`src/rtl/fetch_ctrl.sv`:
```
// Instruction-fetch sequencer: owns the PC, issues one imem request at a time,
// applies BTB predictions and redirects, and presents a stallable fetch packet.
module fetch_ctrl #(
    parameter int unsigned           DATA_WIDTH          = 32,
    parameter int unsigned           INSTR_WIDTH         = 32,
    parameter logic [DATA_WIDTH-1:0] RESET_PC            = '0,
    parameter int unsigned           BRANCH_STALL_CYCLES = 2
) (
    input  logic                   clk,
    input  logic                   rst_n,
    input  logic                   stall,
    input  logic                   redirect,
    input  logic [DATA_WIDTH-1:0]  redirect_pc,
    input  logic                   btb_hit,
    input  logic [DATA_WIDTH-1:0]  btb_trgt,
    output logic                   imem_req,
    output logic [DATA_WIDTH-1:0]  imem_addr,
    input  logic                   imem_gnt,
    input  logic                   imem_rvalid,
    input  logic [INSTR_WIDTH-1:0] imem_rdata,
    output logic                   if_valid,
    output logic [DATA_WIDTH-1:0]  if_pc,
    output logic [INSTR_WIDTH-1:0] if_instr,
    output logic                   if_pred_taken
);

    localparam logic [1:0] S_IDLE  = 2'd0;
    localparam logic [1:0] S_FETCH = 2'd1;
    localparam logic [1:0] S_DRAIN = 2'd2;

    localparam int unsigned      CNT_W    = (BRANCH_STALL_CYCLES > 1) ? $clog2(BRANCH_STALL_CYCLES) : 1;
    localparam logic [CNT_W-1:0] CNT_LAST = CNT_W'(BRANCH_STALL_CYCLES - 1);

    logic [1:0]             state_q, state_d;
    logic [CNT_W-1:0]       cnt_q, cnt_d;
    logic [DATA_WIDTH-1:0]  pc_q, pc_d;
    logic                   outst_q, outst_d;
    logic                   discard_q, discard_d;
    logic [DATA_WIDTH-1:0]  tag_pc_q, tag_pc_d;
    logic                   tag_hit_q, tag_hit_d;

    logic                   out_valid_q, out_valid_d;
    logic [DATA_WIDTH-1:0]  out_pc_q, out_pc_d;
    logic [INSTR_WIDTH-1:0] out_instr_q, out_instr_d;
    logic                   out_pred_q, out_pred_d;

    logic                   skid_valid_q, skid_valid_d;
    logic [DATA_WIDTH-1:0]  skid_pc_q, skid_pc_d;
    logic [INSTR_WIDTH-1:0] skid_instr_q, skid_instr_d;
    logic                   skid_pred_q, skid_pred_d;

    logic req;
    logic handshake;
    logic rsp_ok;
    logic out_free;

    // A new request is held off whenever its response might find no room.
    assign req       = (state_q == S_FETCH) & ~redirect & ~skid_valid_q
                       & ~(stall & out_valid_q & outst_q);
    assign handshake = req & imem_gnt;
    assign rsp_ok    = imem_rvalid & outst_q & ~discard_q & ~redirect;
    assign out_free  = ~out_valid_q | ~stall;

    assign imem_req      = req;
    assign imem_addr     = pc_q;
    assign if_valid      = out_valid_q;
    assign if_pc         = out_pc_q;
    assign if_instr      = out_instr_q;
    assign if_pred_taken = out_pred_q;

    // NOTE: every variable gets a default at the top of always_comb so no path can infer a latch.
    always_comb begin
        state_d = state_q;
        cnt_d   = cnt_q;
        case (state_q)
            S_IDLE:  state_d = S_FETCH;
            S_FETCH: state_d = S_FETCH;
            S_DRAIN: begin
                if (cnt_q == CNT_LAST) state_d = S_FETCH;
                else                   cnt_d   = cnt_q + CNT_W'(1);
            end
            default: state_d = S_IDLE;
        endcase
        if (redirect) begin
            state_d = S_DRAIN;
            cnt_d   = '0;
        end
    end

    always_comb begin
        pc_d      = pc_q;
        outst_d   = outst_q;
        discard_d = discard_q;
        tag_pc_d  = tag_pc_q;
        tag_hit_d = tag_hit_q;
        if (imem_rvalid && outst_q) begin
            outst_d   = 1'b0;
            discard_d = 1'b0;
        end
        if (redirect) begin
            pc_d      = redirect_pc;
            discard_d = outst_d;
        end else if (handshake) begin
            pc_d      = btb_hit ? btb_trgt : pc_q + DATA_WIDTH'(4);
            outst_d   = 1'b1;
            discard_d = 1'b0;
            tag_pc_d  = pc_q;
            tag_hit_d = btb_hit;
        end
    end

    always_comb begin
        out_valid_d  = out_valid_q;
        out_pc_d     = out_pc_q;
        out_instr_d  = out_instr_q;
        out_pred_d   = out_pred_q;
        skid_valid_d = skid_valid_q;
        skid_pc_d    = skid_pc_q;
        skid_instr_d = skid_instr_q;
        skid_pred_d  = skid_pred_q;
        if (redirect) begin
            out_valid_d  = 1'b0;
            skid_valid_d = 1'b0;
        end else if (out_free) begin
            if (skid_valid_q) begin
                out_valid_d  = 1'b1;
                out_pc_d     = skid_pc_q;
                out_instr_d  = skid_instr_q;
                out_pred_d   = skid_pred_q;
                skid_valid_d = rsp_ok;
                if (rsp_ok) begin
                    skid_pc_d    = tag_pc_q;
                    skid_instr_d = imem_rdata;
                    skid_pred_d  = tag_hit_q;
                end
            end else if (rsp_ok) begin
                out_valid_d = 1'b1;
                out_pc_d    = tag_pc_q;
                out_instr_d = imem_rdata;
                out_pred_d  = tag_hit_q;
            end else begin
                out_valid_d = 1'b0;
            end
        end else if (rsp_ok) begin
            skid_valid_d = 1'b1;
            skid_pc_d    = tag_pc_q;
            skid_instr_d = imem_rdata;
            skid_pred_d  = tag_hit_q;
        end
    end

    // NOTE: state flops use non-blocking assignments so all of them update together at the edge.
    always_ff @(posedge clk or negedge rst_n) begin
        if (!rst_n) begin
            state_q      <= S_IDLE;
            cnt_q        <= '0;
            pc_q         <= RESET_PC;
            outst_q      <= 1'b0;
            discard_q    <= 1'b0;
            tag_pc_q     <= '0;
            tag_hit_q    <= 1'b0;
            out_valid_q  <= 1'b0;
            out_pc_q     <= '0;
            out_instr_q  <= '0;
            out_pred_q   <= 1'b0;
            skid_valid_q <= 1'b0;
            skid_pc_q    <= '0;
            skid_instr_q <= '0;
            skid_pred_q  <= 1'b0;
        end else begin
            state_q      <= state_d;
            cnt_q        <= cnt_d;
            pc_q         <= pc_d;
            outst_q      <= outst_d;
            discard_q    <= discard_d;
            tag_pc_q     <= tag_pc_d;
            tag_hit_q    <= tag_hit_d;
            out_valid_q  <= out_valid_d;
            out_pc_q     <= out_pc_d;
            out_instr_q  <= out_instr_d;
            out_pred_q   <= out_pred_d;
            skid_valid_q <= skid_valid_d;
            skid_pc_q    <= skid_pc_d;
            skid_instr_q <= skid_instr_d;
            skid_pred_q  <= skid_pred_d;
        end
    end

endmodule

```
`config.mk`:
```
export PLATFORM = asap7
export DESIGN_NAME = fetch_ctrl
export DESIGN_NICKNAME = d
export VERILOG_FILES = /design/src/rtl/fetch_ctrl.sv
export SDC_FILE = /design/constraint.sdc
export NUM_CORES = 1
export LEC_CHECK = 0
export BUFFER_PORTS_ARGS = -buffer_cell BUFx2_ASAP7_75t_R
export CELL_PAD_IN_SITES_DETAIL_PLACEMENT = 1
export CELL_PAD_IN_SITES_GLOBAL_PLACEMENT = 1
export CORE_UTILIZATION = 50
export CORNER = TC
export DETAILED_ROUTE_END_ITERATION = 7
export GPL_TIMING_DRIVEN = 0
export PLACE_DENSITY_LB_ADDON = 0.2
export SYNTH_ARGS = -nofsm -noshare
export SYNTH_HDL_FRONTEND = slang
export SYNTH_SLANG_ARGS = --single-unit
```
`constraint.sdc`:
```
# times in ps, capacitances in fF
create_clock -name clk -period 422 [get_ports clk]
set_clock_uncertainty 5 [all_clocks]
set_input_delay 84.4 -clock clk [delete_from_list [all_inputs] [get_ports clk]]
set_output_delay 84.4 -clock clk [all_outputs]
set_load 5 [all_outputs]
```
Word-level counts from Yosys, hierarchy flattened
Cells that the tools add are included.

cells by class
  add/subtract/negate cells = 2
  equal/unequal tests = 4
  multiplexer cells = 38
  bitwise gates (word level) = 16
  reduce and logical (&&, ||, !) cells = 12

operator list
  cell                                                              number
  32-bit 2-to-1 mux                                                 13
  32-bit by 3-bit adder with 32-bit output (second input constant)  1
  1-bit 2-to-1 mux                                                  22
  1-bit bitwise AND                                                 9
  2-bit nonzero test                                                4
  1-bit inverter                                                    6
  3-bit nonzero test                                                2
  2-bit 2-to-1 mux                                                  2
  2-bit one-hot mux with 2 select lines                             1
  2-bit AND reduction                                               2
  3-bit inequality test (second input constant)                     1
  3-bit AND reduction                                               1
  2-bit by 1-bit == test with 1-bit output (second input constant)  1
  2-bit == test (second input constant)                             1
  2-bit logical NOT                                                 1
  2-bit inequality test (second input constant)                     1
  2-bit OR reduction                                                1
  1-bit adder (second input constant)                               1
  1-bit logical AND                                                 1
  1-bit bitwise OR                                                  1

word-level totals
  flip-flop bits (word level) = 202
  input port bits = 103
  word-level logic and storage cells = 87

Longest topological paths before layout
Gate-level depths: netlist of the first run.

  depth after elaboration = 7
  gate-level depth with buffers = 7
  gate-level depth less buffers = 5

Worst setup path after synthesis of the first run
Ideal clock, no wire load.

  kind = input to register
  from = input port imem_rvalid
  to = register out_instr_q[0], in the netlist if_instr[0]
  arrival time = 283.6 ps
  required time = 398.2 ps
  setup slack = 114.6 ps
  stages = 7
  cell sequence = INVx1 OR3x1 AO221x1 BUFx2 BUFx2 NAND2x1 OA21x2

between the ends
  cells in the longest elaborated chain, start to end = 5

ends and longest elaborated chain
  item                                  line  text
  from (decl)                           19    input logic imem_rvalid,
  1-bit bitwise AND (3 in series)       61    assign rsp_ok = imem_rvalid & outst_q & ~discard_q & ~redirect;
  2-bit nonzero test (no source line)   n/a
  3-bit AND reduction (no source line)  n/a
  to (signal assigned)                  180   out_instr_q <= out_instr_d;
  to (decl)                             44    logic [INSTR_WIDTH-1:0] out_instr_q, out_instr_d;

Every way passes these cells.
A chain may end at the register's enable or synchronous reset.

Final worst setup path of the first run
  from = register skid_valid_q
  to = output port imem_req

between the ends
  cells in the longest elaborated chain, start to end = 3

ends and longest elaborated chain
  item                    line  text
  from (decl)             47    logic skid_valid_q, skid_valid_d;
  from (signal assigned)  182   skid_valid_q <= skid_valid_d;
  1-bit inverter          58    assign req = (state_q == S_FETCH) & ~redirect & ~skid_valid_q
  1-bit bitwise AND       58
  1-bit bitwise AND       59    & ~(stall & out_valid_q & outst_q);
  to (decl)               16    output logic imem_req,

Every way passes these cells.

==> impl_results.md, run 1 <==
- RSZ-0062 raised after global routing: false
- Fin. Hold Viols: 0
- CTS buffer count: 25
- CP dominant cell by count: BUFx2
- Rel. slew slack: 29.3%
- Number of global-route vias before repair: 10600
- Type of the worst setup path: reg2out
- GRT Total Usage: 11.5%
- Die area: 372 µm²
- Sequential fraction of the synthesis area: 51.3%
- Commonest non-fill, non-tap cells in the layout: 286 x BUFx2, 202 x DFFASRHQNx1, 202 x TIEHIx1
- Clk root buf: BUFx4
- Fraction of registers with async set/reset: 100%
- CP Max Fanout: 10
- Yosys reg bits: 202
- Routed wl M4: 390 µm
- Drt drc: 0
- Worst hold path class: in2reg
- Placed cell count: 1520
- Nets: 1536
- Peak supply drop: 4.76 mV
- IO Port Bufs: 201
- Clock power frac: 24.2%
- Gate Count Post-Synth: 990
- Synth Warn #: 1
- Core Area: 293 µm²
- Worst path max stage delay: 59 ps
- R2R Path End: imem_addr[28]
- Drt pass-1 iters: 4
- P_leak: 0.130 µW
- Hold buffers post-CTS: 2
- CP max-delay cell: DFFASRHQNx1
- Global-route wire length before repair: 5540 µm
- Share of cells above drive strength 1: 34.6%
- Setup slack after layout: 36.4 ps
- Worst Tran Pin Value: 226 ps
- Fmax: 2590 MHz
- DRT antenna net count: 0
- Post-CTS setup buffers: 0
- Bufs and invs on worst path: 2
- FF-to-FF Start: imem_addr[2]
- Crit path launch type: flip-flop
- Data required, critical path: 333 ps
- Outcome: completed
- Switching Fraction: 34.5%
- Pint: 1290 µW
- Reg2reg setup slack: 94 ps
- CTS tree: built
- Prevailing post-synth register cell: DFFASRHQNx1
- Critical path startpoint: skid_valid_q
- Die Wd: 19.3 µm
- Synth Cell Area: 149 µm²
- Routed len/inst: 2.23 µm
- Via count: 10900
- Later-pin clock latency in the skew report: 98 ps
- Reg2Reg Depth: 7
- Total clock sinks: 202
- Pin count of the biggest net entering global routing: 81
- Slew Viols, Final: 0
- Initial core utilization: 50.9%
- Die height: 19.3 µm
- Crit path to: imem_req
- Final HPWL DP: 2690 µm
- Max Root-Sink Buffers: 3
- Final setup fails: 0
- Crit path cell chain: BUFx2 -> AND4x1 -> AND2x2 -> BUFx2
- Antenna Cells: 0
- DR vias/cell: 6.91
- Worst EP arrival: 296 ps
- Minimum clock period after layout: 386 ps
- CTS H-tree lvls: 1
- Crit path depth: 4
- Psw: 682 µW
- Layout Cells excl Fill: 1576
- Layout area overhead: 23.7%
- M3 Wirelength: 1780 µm
- Crit end category: output pin
- Setup WS pre-CTS: 61.8 ps
- MaxCap Viol Count: 0
- Average size of a mapped cell: 0.151 µm²
- Commonest non-fill, non-tap cell in the layout: BUFx2
- Top-Level Pins: 202
- WL M2: 1240 µm
- GP Congestion: 0.536
- PwrDens: 10700 mW/mm²
- Rows: 63
- Cts repair resizes: 0
- Clock transition at the registers of the reported paths: 16 ps
- Logic pwr share: 33.1%
- Yosys cell types: 33
- Global route overflow: 0
- Crit share post-route: 91.4%
- Sequential Power Share: 42.7%
- Total wire length: 3520 µm
- Fill cell count: 2264
- CP delay by family, top: simple AND/OR/NAND/NOR gates
- Initial drt markers: 204
## cell usage after synthesis (2+ instances only)
library cell,instances,area share (%)
AOI211x1,33,3.9
AOI21x1,35,2.7
AND2x2,81,4.7
DFFASRHQNx1,202,51
OR5x1,3,0.23
AO32x1,26,2.0
AND4x1,2,0.14
OR2x2,6,0.35
AO221x1,18,1.8
AO21x1,111,6.5
NAND2x1,71,4.2
OR4x1,15,1.0
OA21x2,72,4.9
OA211x2,4,0.31
INVx2,2,0.078
INVx1,107,3.1
XNOR2x1,7,0.82
XNOR2x2,7,0.75
AND3x1,11,0.64
OR3x1,25,1.5
OAI21x1,9,0.70
NOR2x1,66,3.9
AO22x1,4,0.35
BUFx2,64,3.1
## per-stage QoR
stage / power (µW) / instance area, µm² / hold slack (ps) / utilization [%] / TNS (ps)
CTS: 1980 / 184 / 0.477 / 62.8 / 0
global route: 2040 / 185 / 0.0894 / 63.0 / 0
detailed placement: 1510 / 177 / 51.7 / 60.5 / 0
floorplan: 1310 / 158 / 49.6 / - / 0
finish: 1980 / 185 / 5.24 / 63.0 / 0
global placement: 1500 / 176 / 51.1 / 60.2 / -5319
## power groups by stage
stage	Combinational, µW	Sequential, µW	Clock [µW]
2_1_floorplan	478	834	0
3_3_place_gp	644	854	0
3_5_place_dp	654	855	0
4_1_cts	658	843	481
5_1_grt	686	852	498
6_report	655	843	478
## worst min path at each step
stage | start | end | cells after the start
2_1_floorplan | skid_pc_q[10] | skid_pc_q[10] | 1
3_3_place_gp | skid_pc_q[8] | skid_pc_q[8] | 1
3_5_place_dp | skid_pc_q[26] | skid_pc_q[26] | 1
4_1_cts | imem_rdata[21] | skid_instr_q[21] | 2
5_1_grt | imem_rdata[1] | skid_instr_q[1] | 2
6_report | imem_rdata[1] | skid_instr_q[1] | 2
## logic make-up (layout without fill, tap and decap cells)
family	count (synthesis)	count (layout)	share of synthesized area, %
buffers and inverters	176	435	6.67
XOR/XNOR	15	15	1.68
other	1	202	0.0293
AND/OR/NAND/NOR	281	281	16.7
AO/OA/AOI/OAI	315	315	23.6
flip-flops	202	202	51.3
## state kept, by name (all words and copies together), names as in the netlist
signal and count:
if_pc 32, tag_hit_q 1, discard_q 1, imem_addr 32, skid_pc_q 32, state_q 2
skid_pred_q 1, if_valid 1, cnt_q 1, skid_instr_q 32, skid_valid_q 1, outst_q 1
tag_pc_q 32, if_pred_taken 1, if_instr 32
## final cells by class
cell class	count	area [µm²]	share of cell area, %
plain buffers	67	5.16	2.80
clock buffers	43	6.34	3.43
clock inverters	1	0.0729	0.0395
inverters	109	4.80	2.60
multi-input cells	611	62.7	34.0
flip-flops and latches	202	76.6	41.5
well taps	126	3.67	1.99
tie cells	202	8.84	4.79
repair buffers	215	16.5	8.92
## per-layer routing
| metal | vias up | track usage [%] | part of all wire [%] |
|---|---|---|---|
| M6 | 0 | 0 | 0 |
| M5 | 0 | 2.22 | 2.8 |
| M7 | - | 0 | 0 |
| M3 | 659 | 24.4 | 51 |
| M4 | 112 | 3.14 | 11 |
| M2 | 6117 | 26.7 | 35 |
| M1 | 4007 | - | - |
## worst register-to-register path: stages, from the launching register on
cell and delay [ps]:
DFFASRHQNx1 79, OR4x1 58, OR3x1 41, BUFx6f 26, BUFx12f 24, OR3x1 33, XNOR2x1 23, AO221x1 30
Note: power is estimated with default switching activity, not from simulation.
==> inputs of run 2 (changes only) <==
- SETUP_SLACK_MARGIN: default -> 50.0
- SKIP_CTS_REPAIR_TIMING: default -> 1
==> impl_results.md, run 2 (synthesis results as in run 1) <==
- Outcome: complete, but fails checks
- Failing checks: hold timing
- Type of the worst setup path: reg2out
- Crit end category: output pin
- Slew Viols, Final: 0 (unchanged)
- CTS tree: built
- Share of cells above drive strength 1: 34.8% (+0.22 points)
- Number of global-route vias before repair: 10600 (-0.085%)
- CTS buffer count: 25 (unchanged)
- Max Root-Sink Buffers: 3 (unchanged)
- Final HPWL DP: 2690 µm (unchanged)
- CP Max Fanout: 3 (-7)
- Total clock sinks: 202 (unchanged)
- Pwr Total: 1980 µW (about the same)
- Critical path startpoint: state_q[0]
- Via count: 10900 (-0.17%)
- Crit share post-route: 85.3% (-6.1 points)
- Fmax: 2780 MHz (+7.1%)
- Global route overflow: 0 (unchanged)
- Pin count of the biggest net entering global routing: 81 (unchanged)
- Clk root buf: BUFx4
- R2R Path End: tag_pc_q[30]
- Rows: 63 (unchanged)
- Nets: 1541 (+0.33%)
- Later-pin clock latency in the skew report: 98 ps (about the same)
- Worst EP arrival: 271 ps (-26 ps)
- Crit path launch type: flip-flop
- Die height: 19.3 µm (unchanged)
- Crit path to: imem_req
- Rel. slew slack: 35.1% (+5.8 points)
- Data required, critical path: 333 ps (about the same)
- Initial drt markers: 213 (+4.4%)
- DRT antenna net count: 0 (unchanged)
- Core Area: 293 µm² (unchanged)
- IO Port Bufs: 201 (unchanged)
- Minimum clock period after layout: 360 ps (-25.5 ps)
- Peak supply drop: 4.76 mV (about the same)
- MaxCap Viol Count: 0 (unchanged)
- Top-Level Pins: 202 (unchanged)
- DR vias/cell: 6.88 (-0.48%)
- CTS H-tree lvls: 1 (unchanged)
- Clock transition at the registers of the reported paths: 16 ps (about the same)
- Fin. Hold Viols: 2 (+2)
- Worst hold path class: in2async
- P_leak: 0.131 µW (+0.98%)
- Total wire length: 3520 µm (+0.11%)
- GRT Total Usage: 11.5% (about the same)
- Layout area overhead: 24.0%
- Die area: 372 µm² (unchanged)
- Final setup fails: 0 (unchanged)
- Initial core utilization: 50.9% (unchanged)
- RSZ-0062 raised after global routing: false
- Commonest non-fill, non-tap cells in the layout: 284 x BUFx2, 202 x DFFASRHQNx1, 202 x TIEHIx1
- DP Area: 177 µm² (unchanged)
- FF-to-FF Start: skid_valid_q
- WHS: -3.56 ps (-8.80 ps)
- Fill cell count: 2274 (+0.44%)
- Antenna Cells: 0 (unchanged)
- Final instance area: 185 µm² (+0.28%)
- Reg2reg setup slack: 85 ps (-8 ps)
- GP Congestion: 0.536 (unchanged)
- Die Wd: 19.3 µm (unchanged)
- Worst Tran Pin Value: 208 ps (-18.5 ps)
- Reg2Reg Depth: 7 (unchanged)
- Drt drc: 0 (unchanged)
- Drt pass-1 iters: 4 (unchanged)
- PwrDens: 10700 mW/mm² (-0.27%)
- Global-route wire length before repair: 5540 µm (about the same)
- Routed len/inst: 2.23 µm (-0.20%)
- Commonest non-fill, non-tap cell in the layout: BUFx2
run 2: changes by cell type in the layout (fill, tap and decap cells not counted), sizes merged:
| cell | previous run | this run |
|---|---|---|
| BUF | 325 | 330 |
run 2: how the worst min path moves through the flow:
stage / to / cells past startpoint / from / slack, ps
after floorplan: skid_pc_q[10] / 1 / skid_pc_q[10] / 50
after global placement: skid_pc_q[8] / 1 / skid_pc_q[8] / 51
after detailed placement: skid_pc_q[26] / 1 / skid_pc_q[26] / 52
after CTS: imem_addr[3] / 1 / rst_n / -9
after global routing: skid_instr_q[1] / 2 / imem_rdata[1] / 0.09
final: imem_addr[8] / 2 / rst_n / -4
run 2: critical path, cell delays in order, from the launching register on:
cell	delay (ps)
DFFASRHQNx1	65
INVx1	19
AND4x1	38
AND2x2	26
BUFx3	25
run 2: per-layer routing:
layer | vias to the layer above | track usage, % | routed length [µm]
M7 | - | 0 | 0
M6 | 0 | 0 | 0
M5 | 0 | 2.20 | 98
M4 | 110 | 3.15 | 387
M3 | 645 | 24.4 | 1780
M2 | 6105 | 26.7 | 1250
M1 | 4017 | - | -
run 2: metrics by stage:
stage / utilization (%) / worst slack [ps] / cells / setup TNS [ps] / hold slack (ps)
after floorplan: - / 115 / 1191 / 0 / 49.6
after global placement: 60.2 / -41.9 / 1518 / -5319 / 51.1
after global routing: 63.2 / 50.6 / 1581 / 0 / 0.0894
final: 63.2 / 61.9 / 1581 / 0 / -3.56
after CTS: 62.7 / 35.0 / 1564 / 0 / -9.43
after detailed placement: 60.5 / 61.8 / 1520 / 0 / 51.7
run 2: power breakdown:
group	leakage [µW]	internal (µW)	switching, µW	total, µW
clock	0.00842	279	199	477
combinational	0.0849	286	370	656
sequential	0.0379	730	113	843
total	0.131	1290	682	1980
run 2: cell type report:
type	count	area (µm²)	share of cell area [%]
inverter	109	4.80	2.59
buffer	67	5.23	2.83
multi-input combinational	611	62.7	33.9
timing repair buffer	220	16.9	9.14
tie	202	8.84	4.77
tap	126	3.67	1.98
clock buffer	43	6.34	3.43
sequential	202	76.6	41.4
clock inverter	1	0.0729	0.0394
==> inputs of run 3 (changes only) <==
- ABC_AREA: default -> 1
- CORE_UTILIZATION: 50 -> 49
==> impl_results.md, run 3 <==
- Total wire length: 3660 µm (+4.0%)
- Number of global-route vias before repair: 11600 (+9.4%)
- Top-count cell post-synth: AO21x1
- Max Root-Sink Buffers: 3 (unchanged)
- P_leak: 0.145 µW (+11%)
- Reg2Reg Depth: 8 (+1)
- Final setup fails: 0 (unchanged)
- Routed wl M4: 361 µm (-6.7%)
- Global route overflow: 0 (unchanged)
- Routed len/inst: 2.05 µm (-7.7%)
- Clock transition at the registers of the reported paths: 16 ps (about the same)
- Total Neg Setup Slack: 0 ps (unchanged)
- Commonest non-fill, non-tap cells in the layout: 276 x BUFx2, 237 x AO21x1, 218 x NOR2x1
- CTS buffer count: 25 (unchanged)
- GP Congestion: 0.558 (+4.0%)
- M3 Wirelength: 1840 µm (+2.9%)
- Global-route wire length before repair: 5850 µm (+5.6%)
- Later-pin clock latency in the skew report: 97 ps (about the same)
- IO Port Bufs: 199 (-1.0%)
- Outcome: completed
- Peak supply drop: 2.46 mV (-48%)
- Fin. Hold Viols: 0 (-2)
- Clk root buf: BUFx4
- Commonest non-fill, non-tap cell in the layout: BUFx2
- DP Area: 188 µm² (+6.3%)
- FF-to-FF Start: imem_addr[2]
- Critical path startpoint: skid_valid_q
- Total clock sinks: 202 (unchanged)
- Minimum clock period after layout: 360 ps (-0.474 ps)
- WL M2: 1350 µm (+8.3%)
- Crit path launch type: flip-flop
- Post-synth top area share: 47.7% (-3.5 points)
- Register area: 76.6 µm² (unchanged)
- Pwr Total: 1850 µW (-6.5%)
- DR vias/cell: 6.46 (-6.1%)
- Reg2reg setup slack: 95 ps (+10 ps)
- DRT antenna net count: 0 (unchanged)
- Antenna Cells: 0 (unchanged)
- Share of cells above drive strength 1: 27.6% (-7.3 points)
- Drt pass-1 iters: 4 (unchanged)
- Cell taking the most area after synthesis: DFFASRHQNx1
- Post-synth top cells: 237 x AO21x1, 218 x NOR2x1, 202 x DFFASRHQNx1, 142 x INVx1, 96 x AND2x2
- PwrDens: 9380 mW/mm² (-12%)
- GRT Total Usage: 11.0% (-0.57 points)
- Initial drt markers: 269 (+26%)
- R2R Path End: imem_addr[30]
- Ranking of synthesized cells by area: DFFASRHQNx1 48%, AO21x1 13%, NOR2x1 12%
- Die Wd: 20.1 µm (+4.2%)
- CP Max Fanout: 4 (+1)
- Final HPWL DP: 2820 µm (+4.9%)
- CTS H-tree lvls: 1 (unchanged)
- Nets: 1735 (+13%)
- Drt drc: 0 (unchanged)
- Yosys cell types: 29 (-12%)
- Worst hold start: btb_trgt[11]
- Initial core utilization: 49.9% (-1.1 points)
- Top routing layer used: M5
- Synth Warn #: 1 (unchanged)
- Fraction of registers with async set/reset: 100% (unchanged)
- Yosys reg bits: 202 (unchanged)
- Fill cell count: 2474 (+8.8%)
- Layout area overhead: 22.9%
- Synth Cell Area: 160 µm² (+7.4%)
- Sequential fraction of the synthesis area: 47.7% (-3.5 points)
- CTS tree: built
- Rel. slew slack: 51.3% (+16 points)
- Average size of a mapped cell: 0.135 µm² (-10%)
- Worst hold path class: in2reg
- Via count: 11500 (+5.9%)
- Data required, critical path: 333 ps (about the same)
- Pin count of the biggest net entering global routing: 84 (+3.7%)
- Crit share post-route: 85.2% (-0.11 points)
- Hold Path Stages: 3
- Top-Level Pins: 202 (unchanged)
- Crit end category: output pin
- Hold endpoint: imem_addr[11]
- Final instance area: 197 µm² (+6.4%)
- Die height: 20.1 µm (+4.2%)
- Rows: 66 (+4.8%)
- Fmax: 2780 MHz (+0.13%)
- Worst Tran Pin Value: 156 ps (-51.9 ps)
- RSZ-0062 raised after global routing: false
- Multi-input gate area: 71.1 µm² (+13%)
- Die area: 404 µm² (+8.6%)
- Worst EP arrival: 270 ps (about the same)
- Prevailing post-synth register cell: DFFASRHQNx1
- Type of the worst setup path: reg2out
- Slew Viols, Final: 0 (unchanged)
- MaxCap Viol Count: 0 (unchanged)
- Core Area: 321 µm² (+9.7%)
- Gate Count Post-Synth: 1186 (+20%)
## run 3: per-layer routing
metal  vias up  track usage, %
M7           -               0
M6           0               0
M5           0            2.13
M4         110            2.84
M3         610            23.4
M2        6368            25.1
M1        4429               -
## run 3: cell type report
class                           count  share of cell area, %
Timing Repair Buffer              218                   8.50
Tap cell                          132                   1.95
Inverter                          146                   3.29
Clock buffer                       45                   3.66
Multi-Input combinational cell    762                   36.1
Tie cell                          202                   4.48
Buffer                             75                   3.16
Sequential cell                   202                   38.9
## run 3: report_power, final
part | internal, µW | total [µW] | switching [µW]
registers | 635 | 682 | 47.3
logic | 269 | 638 | 369
clock network | 324 | 529 | 205
## run 3: logic make-up (layout without fill, tap and decap cells)
logic type / after synthesis / count (layout) / synth area share (%)
other: 1 / 202 / 0.0273
buffers and inverters: 221 / 484 / 7.92
AND/OR/NAND/NOR: 393 / 393 / 21.7
AO/OA/AOI/OAI: 369 / 369 / 22.6
flip-flops: 202 / 202 / 47.7
## run 3: worst max-delay path, cell delays in order, from the launching register on
cell and delay [ps]:
DFFASRHQNx1 56, BUFx3 24, INVx2 8, OR4x1 39, NOR2x2 20, BUFx4f 26
## run 3: through the flow
stage,worst slack (ps),hold slack (ps),std cells,utilization [%]
3_5_place_dp,90.2,52.8,1720,58.6
6_report,62.4,4.42,1782,61.3
3_3_place_gp,-43.2,51.9,1718,58.3
4_1_cts,48.4,-20.5,1765,60.9
5_1_grt,49.9,0.0246,1782,61.3
2_1_floorplan,116,50.5,1387,-
## run 3: worst max path at each step
stage	cells after the start	slack [ps]	end
finish	5	62	imem_req
global route	5	50	imem_req
CTS	5	48	imem_req
detailed placement	7	90	skid_instr_q[0]
global placement	1	-43	if_instr[30]
floorplan	8	116	imem_addr[16]
